$ cat src/rtl/seq_mul8b.sv
// Sequential shift-and-add unsigned multiplier, WIDTH x WIDTH -> 2*WIDTH, one WIDTH-bit add per cycle.
// Optional MUL_ZERO_BYPASS_EN: zero operands skip RUN and finish one cycle after acceptance.
module seq_mul8b #(
  parameter int WIDTH = 8
) (
  input  logic               clk,
  input  logic               rst,
  input  logic               start,
  input  logic [WIDTH-1:0]   op_a,
  input  logic [WIDTH-1:0]   op_b,
  output logic               busy,
  output logic               done,
  output logic [2*WIDTH-1:0] product
);

  localparam int CW = $clog2(WIDTH) + 1;

  localparam logic [1:0] S_IDLE = 2'd0;
  localparam logic [1:0] S_RUN  = 2'd1;
  localparam logic [1:0] S_DONE = 2'd2;

  logic [1:0]         state_q,   state_d;
  logic [WIDTH-1:0]   mcand_q,   mcand_d;
  logic [WIDTH-1:0]   acc_hi_q,  acc_hi_d;
  logic [WIDTH-1:0]   acc_lo_q,  acc_lo_d;
  logic [CW-1:0]      cnt_q,     cnt_d;
  logic [2*WIDTH-1:0] product_q, product_d;

  logic [WIDTH:0]     add_sum;
  logic [2*WIDTH-1:0] shifted;
  logic               zero_bypass;

  // The adder carry-out lands in the MSB of the shifted accumulator, so nothing is lost.
  always_comb begin
    add_sum = {1'b0, acc_hi_q} + {1'b0, (acc_lo_q[0] ? mcand_q : {WIDTH{1'b0}})};
    shifted = {add_sum, acc_lo_q[WIDTH-1:1]};
  end

`ifdef MUL_ZERO_BYPASS_EN
  assign zero_bypass = (op_a == '0) || (op_b == '0);
`else
  assign zero_bypass = 1'b0;
`endif

  always_comb begin
    state_d   = state_q;
    mcand_d   = mcand_q;
    acc_hi_d  = acc_hi_q;
    acc_lo_d  = acc_lo_q;
    cnt_d     = cnt_q;
    product_d = product_q;
    case (state_q)
      S_IDLE: begin
        if (start) begin
          mcand_d  = op_a;
          acc_hi_d = '0;
          acc_lo_d = op_b;
          cnt_d    = '0;
          if (zero_bypass) begin
            product_d = '0;
            state_d   = S_DONE;
          end else begin
            state_d = S_RUN;
          end
        end
      end
      S_RUN: begin
        acc_hi_d = shifted[2*WIDTH-1:WIDTH];
        acc_lo_d = shifted[WIDTH-1:0];
        cnt_d    = cnt_q + CW'(1);
        if (cnt_q == CW'(WIDTH - 1)) begin
          product_d = shifted;
          state_d   = S_DONE;
        end
      end
      S_DONE: state_d = S_IDLE;
      default: state_d = S_IDLE;
    endcase
  end

  always_ff @(posedge clk or posedge rst) begin
    if (rst) begin
      state_q   <= S_IDLE;
      mcand_q   <= '0;
      acc_hi_q  <= '0;
      acc_lo_q  <= '0;
      cnt_q     <= '0;
      product_q <= '0;
    end else begin
      state_q   <= state_d;
      mcand_q   <= mcand_d;
      acc_hi_q  <= acc_hi_d;
      acc_lo_q  <= acc_lo_d;
      cnt_q     <= cnt_d;
      product_q <= product_d;
    end
  end

  assign busy    = (state_q == S_RUN) || (state_q == S_DONE);
  assign done    = (state_q == S_DONE);
  assign product = product_q;

endmodule
$ cat config.mk
export PLATFORM = asap7
export DESIGN_NAME = seq_mul8b
export DESIGN_NICKNAME = d
export VERILOG_FILES = /design/src/rtl/seq_mul8b.sv
export SDC_FILE = /design/constraint.sdc
export NUM_CORES = 1
export LEC_CHECK = 0
export ABC_AREA = 1
export BUFFER_PORTS_ARGS = -buffer_cell BUFx2_ASAP7_75t_R
export CORE_ASPECT_RATIO = 2
export CORE_MARGIN = 2.5
export CORE_UTILIZATION = 55
export CORNER = BC
export CTS_CLUSTER_SIZE = 25
export DETAILED_ROUTE_END_ITERATION = 7
export PLACE_DENSITY = 0.78
export SYNTH_ARGS = -nofsm -noshare
export SYNTH_HDL_FRONTEND = slang
export SYNTH_SLANG_ARGS = --single-unit
$ cat constraint.sdc
# times in ps, capacitances in fF
create_clock -name clk -period 270 [get_ports clk]
set_clock_uncertainty 10 [all_clocks]
set_input_delay 54 -clock clk [delete_from_list [all_inputs] [get_ports clk]]
set_output_delay 54 -clock clk [all_outputs]
set_load 1 [all_outputs]
# After elaboration in Yosys (flattened, before gate mapping)
# Index checks and enable logic that the tools add are counted.
# totals
ff_bits	46
in_bits	19
# classes
add_sub_neg	2
n_eq_ne	5
n_mux	10
n_reduce_logical	7
# op_table
op	n
8-bit one-hot mux with 2 select lines	2
8-bit two-way mux	3
8-bit by 8-bit adder with 9-bit output	1
4-bit one-hot mux with 2 select lines	1
2-bit AND reduction	4
4-bit by 1-bit adder with 4-bit output, second input constant	1
4-bit by 3-bit == test with 1-bit output, second input constant	1
2-bit two-way mux	2
4-bit two-way mux	1
2-bit inequality test, second input constant	2
2-bit one-hot mux with 2 select lines	1
2-bit by 1-bit == test with 1-bit output, second input constant	1
2-bit == test, second input constant	1
2-bit logical NOT	1
2-bit nonzero test	1
1-bit logical OR	1

# Longest topological paths before layout
# Gate-level depths: netlist (run 1).
# logic_depth
depth_word	3
mapped_depth	10

# Least setup slack after synthesis (run 1)
# OpenSTA, ideal clock, no wires.
# synth_path
path_kind	register to register
from	register acc_lo_q[0]
to	register acc_hi_q[5]
setup_ps	15.3
t_arrival_ps	202.5
required_time_ps	244.7
setup_slack_ps	42.2
path_stages_with_launch	10
synth_period_minus_slack_ps	227.8
cell_sequence	DFFASRHQNx1 -> BUFx12f -> NOR2x1 -> INVx1 -> FAx1 -> INVx1 -> NOR3x1 -> OAI21x1 -> XOR2x2 -> OAI21x1
# synth_between
elab_chain_cells	3
# synth_rtl
item	line	rtl
start: declaration	25	logic [WIDTH-1:0] acc_lo_q, acc_lo_d;
start signal: assignment	93	acc_lo_q <= acc_lo_d;
8-bit two-way mux	35	add_sum = {1'b0, acc_hi_q} + {1'b0, (acc_lo_q[0] ? mcand_q : {WIDTH{1'b0}})};
8-bit by 8-bit adder with 9-bit output	35	
8-bit one-hot mux with 2 select lines	52	case (state_q)
end signal: assignment	92	acc_hi_q <= acc_hi_d;
end: declaration	24	logic [WIDTH-1:0] acc_hi_q, acc_hi_d;
# Every way passes these cells.
# A chain may end at the register's enable or synchronous reset.

# Final worst setup path (run 1)
# layout_path
from	register state_q[0]
to	output busy
# layout_between
elab_chain_cells	2
word_cells_on_any_way	3
classes_between	eq/ne: 2; reduce/logical: 1
# layout_rtl
item	line	rtl
start: declaration	22	logic [1:0] state_q, state_d;
start signal: assignment	90	state_q <= state_d;
2-bit by 1-bit == test with 1-bit output / 2-bit == test (equally long branches)	99	assign busy = (state_q == S_RUN) || (state_q == S_DONE);
1-bit logical OR (*)	99	
end: declaration	11	output logic busy,
# Every way passes the cells marked *; elsewhere a longest branch is shown, timed or not.

==> impl_metrics.json, run 1 <==
{
  "totalNegativeSetupSlack_ps": 0,
  "synth.top_cell.area_share_pct": 45.4,
  "holdBufCountCts": 0,
  "cap_violations": 0,
  "multi_input_area_um2": 17.4,
  "r2r_end": "product[13]",
  "cts.sinks": 46,
  "fillers": 393,
  "ys_seq_area_share_pct": 45.4,
  "post_drt_wl_per_cell_um": 1.67,
  "crit_end": "busy",
  "min-delay-path-class": "in2reg",
  "period_needed_ps": 257,
  "first_iter_violations": 44,
  "ys_types": 27,
  "cp-start-kind": "flip-flop",
  "die_y_um": 16.8,
  "fin_nets": 390,
  "cts_resized": 0,
  "grt_pass1_wl_um": 1250,
  "r2r_setup_slack_ps": 44,
  "wl_um": 764,
  "cts_setup_buffers": 1,
  "num_vias": 2595,
  "viasPerCell": 5.68,
  "firstDrtPassIters": 2,
  "n_antenna_cell": 0,
  "core_um2": 67.7,
  "gp_congestion": 0.504,
  "drive_gt1_share_pct": 24.3,
  "cts-root-buf": "BUFx4",
  "ioPinCount": 37,
  "grt_start_max_net_pins": 47,
  "die_area_um2": 184,
  "final_cell_mix": "INVx1, DFFASRHQNx1, TIEHIx1",
  "worst_setup_path_end_kind": "output port",
  "cts.clk_slew.worst_paths_ps": 21,
  "finalSetupViolCount": 0,
  "outcome": "finished clean",
  "synth.ff_latch_count": 46,
  "cp-startpoint": "state_q[0]",
  "die_w_um": 10.9,
  "reg2reg_depth": 8,
  "grtUsageTotal_pct": 5.26,
  "area_delta_synth_final_pct": 20.6,
  "synthCells": 284,
  "worstMarginPinSlew_ps": 102,
  "clk_latency_ps": 44,
  "clock_path_buffers": 2,
  "grt_pass1_vias": 2555,
  "cts_tree": "built",
  "port_buffers": 36,
  "route.detailed.drc": 0,
  "timing.fmax_ghz": 3.89,
  "final_common_cell": "INVx1",
  "period_share_pct": 95.3,
  "fin_area_um2": 46.4,
  "crit_fanout": 15,
  "syn_avg_cell_area_um2": 0.135,
  "rsz0062_at_grt": "false",
  "relSlewSlack_pct": 68.1,
  "grt_overflow": 0,
  "finalMaxSlewViolations": 0,
  "reg2reg_from": "acc_lo_q[0]",
  "htreeDepth": 2,
  "crit_arrival_ps": 193,
  "antenna_left": 0,
  "numCtsBuffers": 5,
  "synthTopCellsByArea": "DFFASRHQNx1, AO21x1, INVx1",
  "path_class": "reg2out",
  "num_rows": 43,
  "regArea_um2": 17.4,
  "hpwl_um": 609,
  "hold_viol_final": 0,
  "p_per_area_nw_per_um2": 35600,
  "cp.required_ps": 206,
  "synth.largest_area_cell": "DFFASRHQNx1",
  "ys_warn_count": 1,
  "ir_drop_v": 0.0169,
  "netlist_area_um2": 38.4,
  "place_area_um2": 45.3,
  "leakagePower_nw": 21.3,
  "start_util_pct": 56.8
}
[cell usage after synthesis, drive strengths merged]
| master | number |
|---|---|
| AND2 | 3 |
| NAND2 | 26 |
| AND3 | 11 |
| MAJ | 1 |
| AO32 | 3 |
| INV | 57 |
| AOI21 | 12 |
| TIEHI | 1 |
| DFFASRHQN | 46 |
| NOR2 | 31 |
| OA21 | 17 |
| OAI22 | 1 |
| NOR3 | 2 |
| FA | 1 |
| AO21 | 33 |
| AO22 | 1 |
| OAI21 | 17 |
| XNOR2 | 1 |
| XOR2 | 8 |
| BUF | 11 |
| OR2 | 1 |
[sequential cells by signal, indices dropped and copies added (netlist names)]
register  cells
state_q       2
mcand_q       8
cnt_q         4
product      16
acc_lo_q      8
acc_hi_q      8
[kinds of logic (layout without fill, tap and decap cells)]
logic type | Yosys count | count (layout) | share of synthesized area (%)
AOI/OAI and AO/OA | 84 | 84 | 22.5
and+or+nand+nor | 74 | 74 | 18.1
buffers and inverters | 68 | 110 | 9.22
DFF | 46 | 46 | 45.4
xor gates and xnor gates | 9 | 9 | 3.83
adders and majority gates | 2 | 2 | 0.873
other | 1 | 46 | 0.114
[through the flow]
stage	worst slack (ps)	instances	utilization (%)	hold WS, ps	total power, mW
4_1_cts	14.8	457	68.5	10.5	1.66
3_3_place_gp	49.9	448	66.9	27.8	1.47
3_5_place_dp	47.7	448	66.9	28.5	1.48
6_report	12.8	457	68.5	10.9	1.65
5_1_grt	7.46	457	68.5	9.34	1.72
2_1_floorplan	42.2	329	-	26.9	1.35
[worst min path at each step]
stage                     start           to  slack (ps)  cells past startpoint
floorplan           product[11]  product[11]          27                      1
global placement    product[11]  product[11]          28                      1
detailed placement  product[11]  product[11]          28                      1
CTS                     op_a[5]   mcand_q[5]          11                      2
global route            op_a[4]   mcand_q[4]           9                      2
finish                  op_a[5]   mcand_q[5]          11                      2
[critical path, cell delays in order, from the launching register on]
cell	delay (ps)
DFFASRHQNx1	55
NOR2x2	28
BUFx3	30
OR2x2	20
BUFx2	13
[routing by layer]
layer	GRT usage, %	vias to the layer above	share of wire (%)	routed length, µm
M1	-	1009	-	-
M2	8.91	1432	31	239
M3	12.7	133	58	443
M4	1.75	21	7.1	54
M5	1.73	0	3.4	26
M6	0	0	0	0
M7	0	-	0	0
[cell type report]
type | instances | area share (%)
timing repair buffer | 45 | 7.48
tie | 46 | 4.34
inverter | 57 | 5.44
tap | 86 | 5.41
sequential | 46 | 37.6
clock buffer | 7 | 1.98
clock inverter | 1 | 0.189
multi-input combinational | 169 | 37.5
[power by group]
part / leakage (nW) / switching, mW / internal, mW
combinational: 15.2 / 0.520 / 0.441
clock: 0.826 / 0.0854 / 0.0884
sequential: 5.27 / 0.0880 / 0.428
total: 21.3 / 0.694 / 0.958
Power figures use the tool's default switching activity.
==> inputs of run 2 (changes only) <==
--- a/config.mk
+++ b/config.mk
@@ -10,9 +10,8 @@
 export CORE_ASPECT_RATIO = 2
 export CORE_MARGIN = 2.5
-export CORE_UTILIZATION = 55
+export CORE_UTILIZATION = 42
 export CORNER = BC
 export CTS_CLUSTER_SIZE = 25
 export DETAILED_ROUTE_END_ITERATION = 7
-export PLACE_DENSITY = 0.78
 export SYNTH_ARGS = -nofsm -noshare
 export SYNTH_HDL_FRONTEND = slang
==> constraint.sdc (replaced) <==
# times in ps, capacitances in fF
create_clock -name clk -period 270 [get_ports clk]
set_clock_uncertainty 10 [all_clocks]
set_input_delay 40.5 -clock clk [delete_from_list [all_inputs] [get_ports clk]]
set_output_delay 40.5 -clock clk [all_outputs]
set_load 1 [all_outputs]
==> impl_metrics.json, run 2 (synthesized netlist as in run 1, its figures left out) <==
{
  "fin_nets": 395,
  "min-delay-path-class": "in2reg",
  "clock_path_buffers": 2,
  "whs_path_depth": 3,
  "cts.sinks": 46,
  "drive_gt1_share_pct": 25.3,
  "cp-start-kind": "flip-flop",
  "r2r_end": "acc_hi_q[5]",
  "timing.fmax_ghz": 4.40,
  "p_per_area_nw_per_um2": 34400,
  "path_class": "reg2reg",
  "hold_viol_final": 0,
  "regArea_um2": 17.4,
  "clk_latency_ps": 44,
  "drt-m2-wl_um": 260,
  "r2r_setup_slack_ps": 43,
  "routed-wl-m4_um": 45,
  "core_um2": 88.6,
  "reg2reg_depth": 8,
  "die_area_um2": 218,
  "hpwl_um": 593,
  "route.detailed.drc": 0,
  "finalMaxSlewViolations": 0,
  "ir_drop_v": 0.00599,
  "layout_setup_ws_ps": 42.7,
  "fillers": 517,
  "wl_um": 745,
  "start_util_pct": 43.4,
  "period_share_pct": 84.2,
  "cts-root-buf": "BUFx4",
  "fin_worst_hold_slack_ps": 8.68,
  "grt_pass1_wl_um": 1240,
  "outcome": "finished clean",
  "htreeDepth": 2,
  "worstMarginPinSlew_ps": 106,
  "leakagePower_nw": 21.1,
  "firstDrtPassIters": 2,
  "worst_setup_path_end_kind": "flip-flop",
  "final_common_cell": "INVx1",
  "reg2reg_from": "acc_lo_q[0]",
  "dr_wl_m3_um": 412,
  "ioPinCount": 37,
  "cts_resized": 0,
  "cp.required_ps": 290,
  "first_iter_violations": 48,
  "finalSetupViolCount": 0,
  "totalNegativeSetupSlack_ps": 0,
  "cts.clk_slew.worst_paths_ps": 21,
  "rsz0062_at_grt": "false",
  "grt_overflow": 0,
  "cap_violations": 0,
  "cts_tree": "built",
  "n_antenna_cell": 0,
  "num_vias": 2487,
  "die_w_um": 11.8,
  "numCtsBuffers": 5,
  "port_buffers": 36,
  "cp-startpoint": "acc_lo_q[0]",
  "period_needed_ps": 227,
  "gp_congestion": 0.519,
  "dp_slack_ps": 44.3,
  "area_delta_synth_final_pct": 21.8,
  "grtUsageTotal_pct": 4.44,
  "grt_start_max_net_pins": 47,
  "viasPerCell": 5.25,
  "multi_input_area_um2": 17.4,
  "crit_fanout": 11,
  "antenna_left": 0,
  "post_drt_wl_per_cell_um": 1.57,
  "die_y_um": 18.5,
  "crit_arrival_ps": 247,
  "num_rows": 49,
  "grt_pass1_vias": 2529,
  "relSlewSlack_pct": 67.0,
  "largest_reg_flops": 16,
  "final_cell_mix": "INVx1, DFFASRHQNx1, TIEHIx1",
  "crit_end": "acc_hi_q[5]"
}
-- run 2: area by class of cell --
cell class | count | share of cell area [%]
Timing Repair Buffer | 50 | 7.98
Clock inverter | 2 | 0.312
Clock buffer | 6 | 1.46
Inverter | 57 | 5.39
Sequential cell | 46 | 37.3
Tap cell | 98 | 6.11
Tie cell | 46 | 4.30
Multi-Input combinational cell | 169 | 37.2
-- run 2: critical path, stage by stage, from the launching register on --
cell	delay, ps
DFFASRHQNx1	50
BUFx3	30
NOR2x1	23
XOR2x2	32
NAND2x1	8
NAND2x1	11
OAI21x1	14
XOR2x2	25
OAI21x1	9
-- run 2: metal layers --
layer | share of wire, % | up-vias | GRT usage [%]
M1 | - | 1018 | -
M7 | 0 | - | 0
M4 | 6.0 | 25 | 1.39
M2 | 35 | 1350 | 8.47
M3 | 55 | 94 | 10.0
M6 | 0 | 0 | 0
M5 | 3.5 | 0 | 1.47
-- run 2: how the worst min path moves through the flow --
| stage | start | end | slack [ps] |
|---|---|---|---|
| 2_1_floorplan | product[11] | product[11] | 27 |
| 3_3_place_gp | product[11] | product[11] | 29 |
| 3_5_place_dp | product[11] | product[11] | 29 |
| 4_1_cts | op_a[4] | mcand_q[4] | 8 |
| 5_1_grt | op_a[6] | mcand_q[6] | 7 |
| 6_report | op_a[4] | mcand_q[4] | 9 |
-- run 2: power by group --
part | internal [mW] | switching, mW | total, mW
logic | 0.434 | 0.507 | 0.941
registers | 0.428 | 0.0861 | 0.514
clock network | 0.0652 | 0.0879 | 0.153
total | 0.928 | 0.681 | 1.61
-- run 2: stage by stage --
stage,power (mW),utilization (%),instance area [µm²],cells
5_1_grt,1.68,52.8,46.8,474
4_1_cts,1.62,52.8,46.8,474
2_1_floorplan,1.35,-,40.4,329
3_3_place_gp,1.46,51.2,45.4,458
6_report,1.61,52.8,46.8,474
3_5_place_dp,1.47,51.2,45.4,458
-- run 2: timing repair --
action                                 in CTS  in global routing
setup buffers                               0                  0
endpoints found under the hold margin       8                  0
hold buffers                                8                  0
==> inputs of run 3 (changes only) <==
ABC_AREA = 0   (was 1)
clock period = 204 ps   (was 270 ps; I/O delays follow)
==> impl_metrics.json, run 3 <==
{
  "outcome": "finished with violations",
  "failed_checks": "setup timing",
  "grt_pass1_wl_um": 1480,
  "worstMarginPinSlew_ps": 117,
  "fin_nets": 448,
  "die_y_um": 19.0,
  "numCtsBuffers": 5,
  "grt_pass1_vias": 3006,
  "htreeDepth": 2,
  "synth_compound_area_share_pct": 23.4,
  "clock_path_buffers": 2,
  "cp-start-kind": "flip-flop",
  "synth.largest_area_cell": "DFFASRHQNx1",
  "netlist_area_um2": 41.0,
  "crit_fanout": 4,
  "path_class": "reg2reg",
  "ys_types": 39,
  "leakagePower_nw": 29.2,
  "die_w_um": 12.0,
  "post_drt_wl_per_cell_um": 1.77,
  "place_inst": 495,
  "synth.most_common_cell": "DFFASRHQNx1",
  "relSlewSlack_pct": 63.4,
  "synth_fa_ha_area_share_pct": 0.818,
  "num_rows": 51,
  "rsz0062_at_grt": "true",
  "synth_comb_area_leader": "compound AO/OA/AOI/OAI gates",
  "n_antenna_cell": 0,
  "cts.clk_slew.worst_paths_ps": 20,
  "synth.ff_latch_count": 46,
  "firstDrtPassIters": 4,
  "port_buffers": 36,
  "synthArstFlopShare_pct": 100,
  "ys_seq_area_share_pct": 42.5,
  "synth.top_cell.area_share_pct": 42.5,
  "wl_um": 942,
  "timing.fmax_ghz": 3.94,
  "ioPinCount": 37,
  "synthSimpleGateAreaFrac_pct": 19.7,
  "finalMaxSlewViolations": 0,
  "synth_xor_area_share_pct": 5.12,
  "first_iter_violations": 121,
  "final_util_pct": 57.3,
  "start_util_pct": 43.1,
  "syn_avg_cell_area_um2": 0.140,
  "num_vias": 3059,
  "grt_overflow": 0,
  "ys_warn_count": 1,
  "drive_gt1_share_pct": 44.5,
  "period_needed_ps": 254,
  "min-delay-path-class": "in2async",
  "cap_violations": 0,
  "route.detailed.drc": 0,
  "clk_latency_ps": 43,
  "largest_reg_flops": 16,
  "period_share_pct": 124,
  "synthFlopType": "DFFASRHQNx1",
  "die_area_um2": 227,
  "hpwl_um": 699,
  "final_cells": 531,
  "final_cell_mix": "BUFx2, BUFx3, DFFASRHQNx1, TIEHIx1, INVx1",
  "core_um2": 95.2,
  "p_per_area_nw_per_um2": 54600,
  "cts-root-buf": "BUFx4",
  "ir_drop_v": 0.0106,
  "crit_arrival_ps": 274,
  "cp.required_ps": 224,
  "synthTopCellsByArea": "DFFASRHQNx1, OA21x2, NAND2x1",
  "worst_setup_path_end_kind": "flip-flop",
  "hold_viol_final": 0,
  "grtUsageTotal_pct": 4.96,
  "area_delta_synth_final_pct": 33.0,
  "viasPerCell": 5.76,
  "layout_setup_ws_ps": -49.8,
  "cts.sinks": 46,
  "gp_congestion": 0.539,
  "synth_common_cells": "DFFASRHQNx1, INVx1, NAND2x1, OA21x2, BUFx2",
  "synthCells": 293,
  "cts_tree": "built",
  "antenna_left": 0,
  "grt_start_max_net_pins": 47,
  "finalSetupViolCount": 14
}
==> run 3: metal layers <==
layer  GRT usage [%]  vias up  routed length (µm)
M1                 -     1207                   -
M2              8.44     1714                 298
M3              12.0      111                 548
M4              1.68       27                  64
M5              1.48        0                  30
M6                 0        0                   0
M7                 0        -                   0
==> run 3: cell type report <==
| type | instances | area (µm²) |
|---|---|---|
| Fill cell | 546 | 40.6 |
| Multi-Input combinational cell | 186 | 20.2 |
| Sequential cell | 46 | 17.4 |
| Timing Repair Buffer | 105 | 9.19 |
| Tap cell | 102 | 2.97 |
| Tie cell | 46 | 2.01 |
| Inverter | 38 | 1.72 |
| Clock buffer | 7 | 0.977 |
| Clock inverter | 1 | 0.0729 |
==> run 3: power by group <==
part	leakage, nW	switching, mW	internal [mW]	total [mW]
Combinational	22.9	0.855	1.13	1.99
Sequential	5.43	0.143	0.606	0.749
Clock	0.886	0.114	0.128	0.242
Total	29.2	1.11	1.87	2.98
==> run 3: path summary, 6_finish.rpt <==
path | start | to | slack, ps | depth (start not counted)
max in group asynchronous | rst | mcand_q[4] | 148 | 3
min | rst | product[0] | 1 | 3
min reg2reg | acc_lo_q[2] | acc_lo_q[2] | 34 | 1
min in group clk | op_a[2] | mcand_q[2] | 2 | 3
max | acc_lo_q[0] | acc_hi_q[5] | -50 | 9
max reg2reg | acc_lo_q[0] | acc_hi_q[5] | -50 | 9
==> run 3: kinds of logic after synthesis <==
| logic type | after synthesis |
|---|---|
| flip-flops | 46 |
| buffers and inverters | 60 |
| adder cells (fa/ha/maj) | 2 |
| AND/OR/NAND/NOR | 88 |
| XOR/XNOR | 13 |
| AO/OA/AOI/OAI | 83 |
| other | 1 |
==> run 3: through the flow <==
stage / TNS [ps] / instance area [µm²] / hold WS [ps] / total power [mW] / setup WS, ps
after floorplan: -377 / 43.4 / 25.5 / 2.23 / -64.7
after global placement: -349 / 50.6 / 32.8 / 2.58 / -47.7
after detailed placement: -379 / 50.6 / 33.7 / 2.59 / -50.0
after CTS: -320 / 53.7 / 0.256 / 2.95 / -43.8
after global routing: -414 / 54.5 / 0.573 / 3.08 / -54.4
final: -352 / 54.5 / 1.47 / 2.98 / -49.8
==> run 3: timing repair <==
action / CTS / global route
hold buffers: 8 / 5
endpoints found under the hold margin: 8 / 5
endpoints found under the setup margin: 14 / 15
setup buffers: 11 / 6
resized for setup: 7 / 1
cloned: 1 / 0
pin swaps: 15 / 16
==> run 3: critical path: stages (launching register included) <==
cell and delay (ps):
DFFASRHQNx1 48, BUFx3 17, OR2x2 16, FAx1 17, INVx1 20, AO211x2 23
AND5x1 33, AO21x2 20, AO21x1 18, AO32x1 19
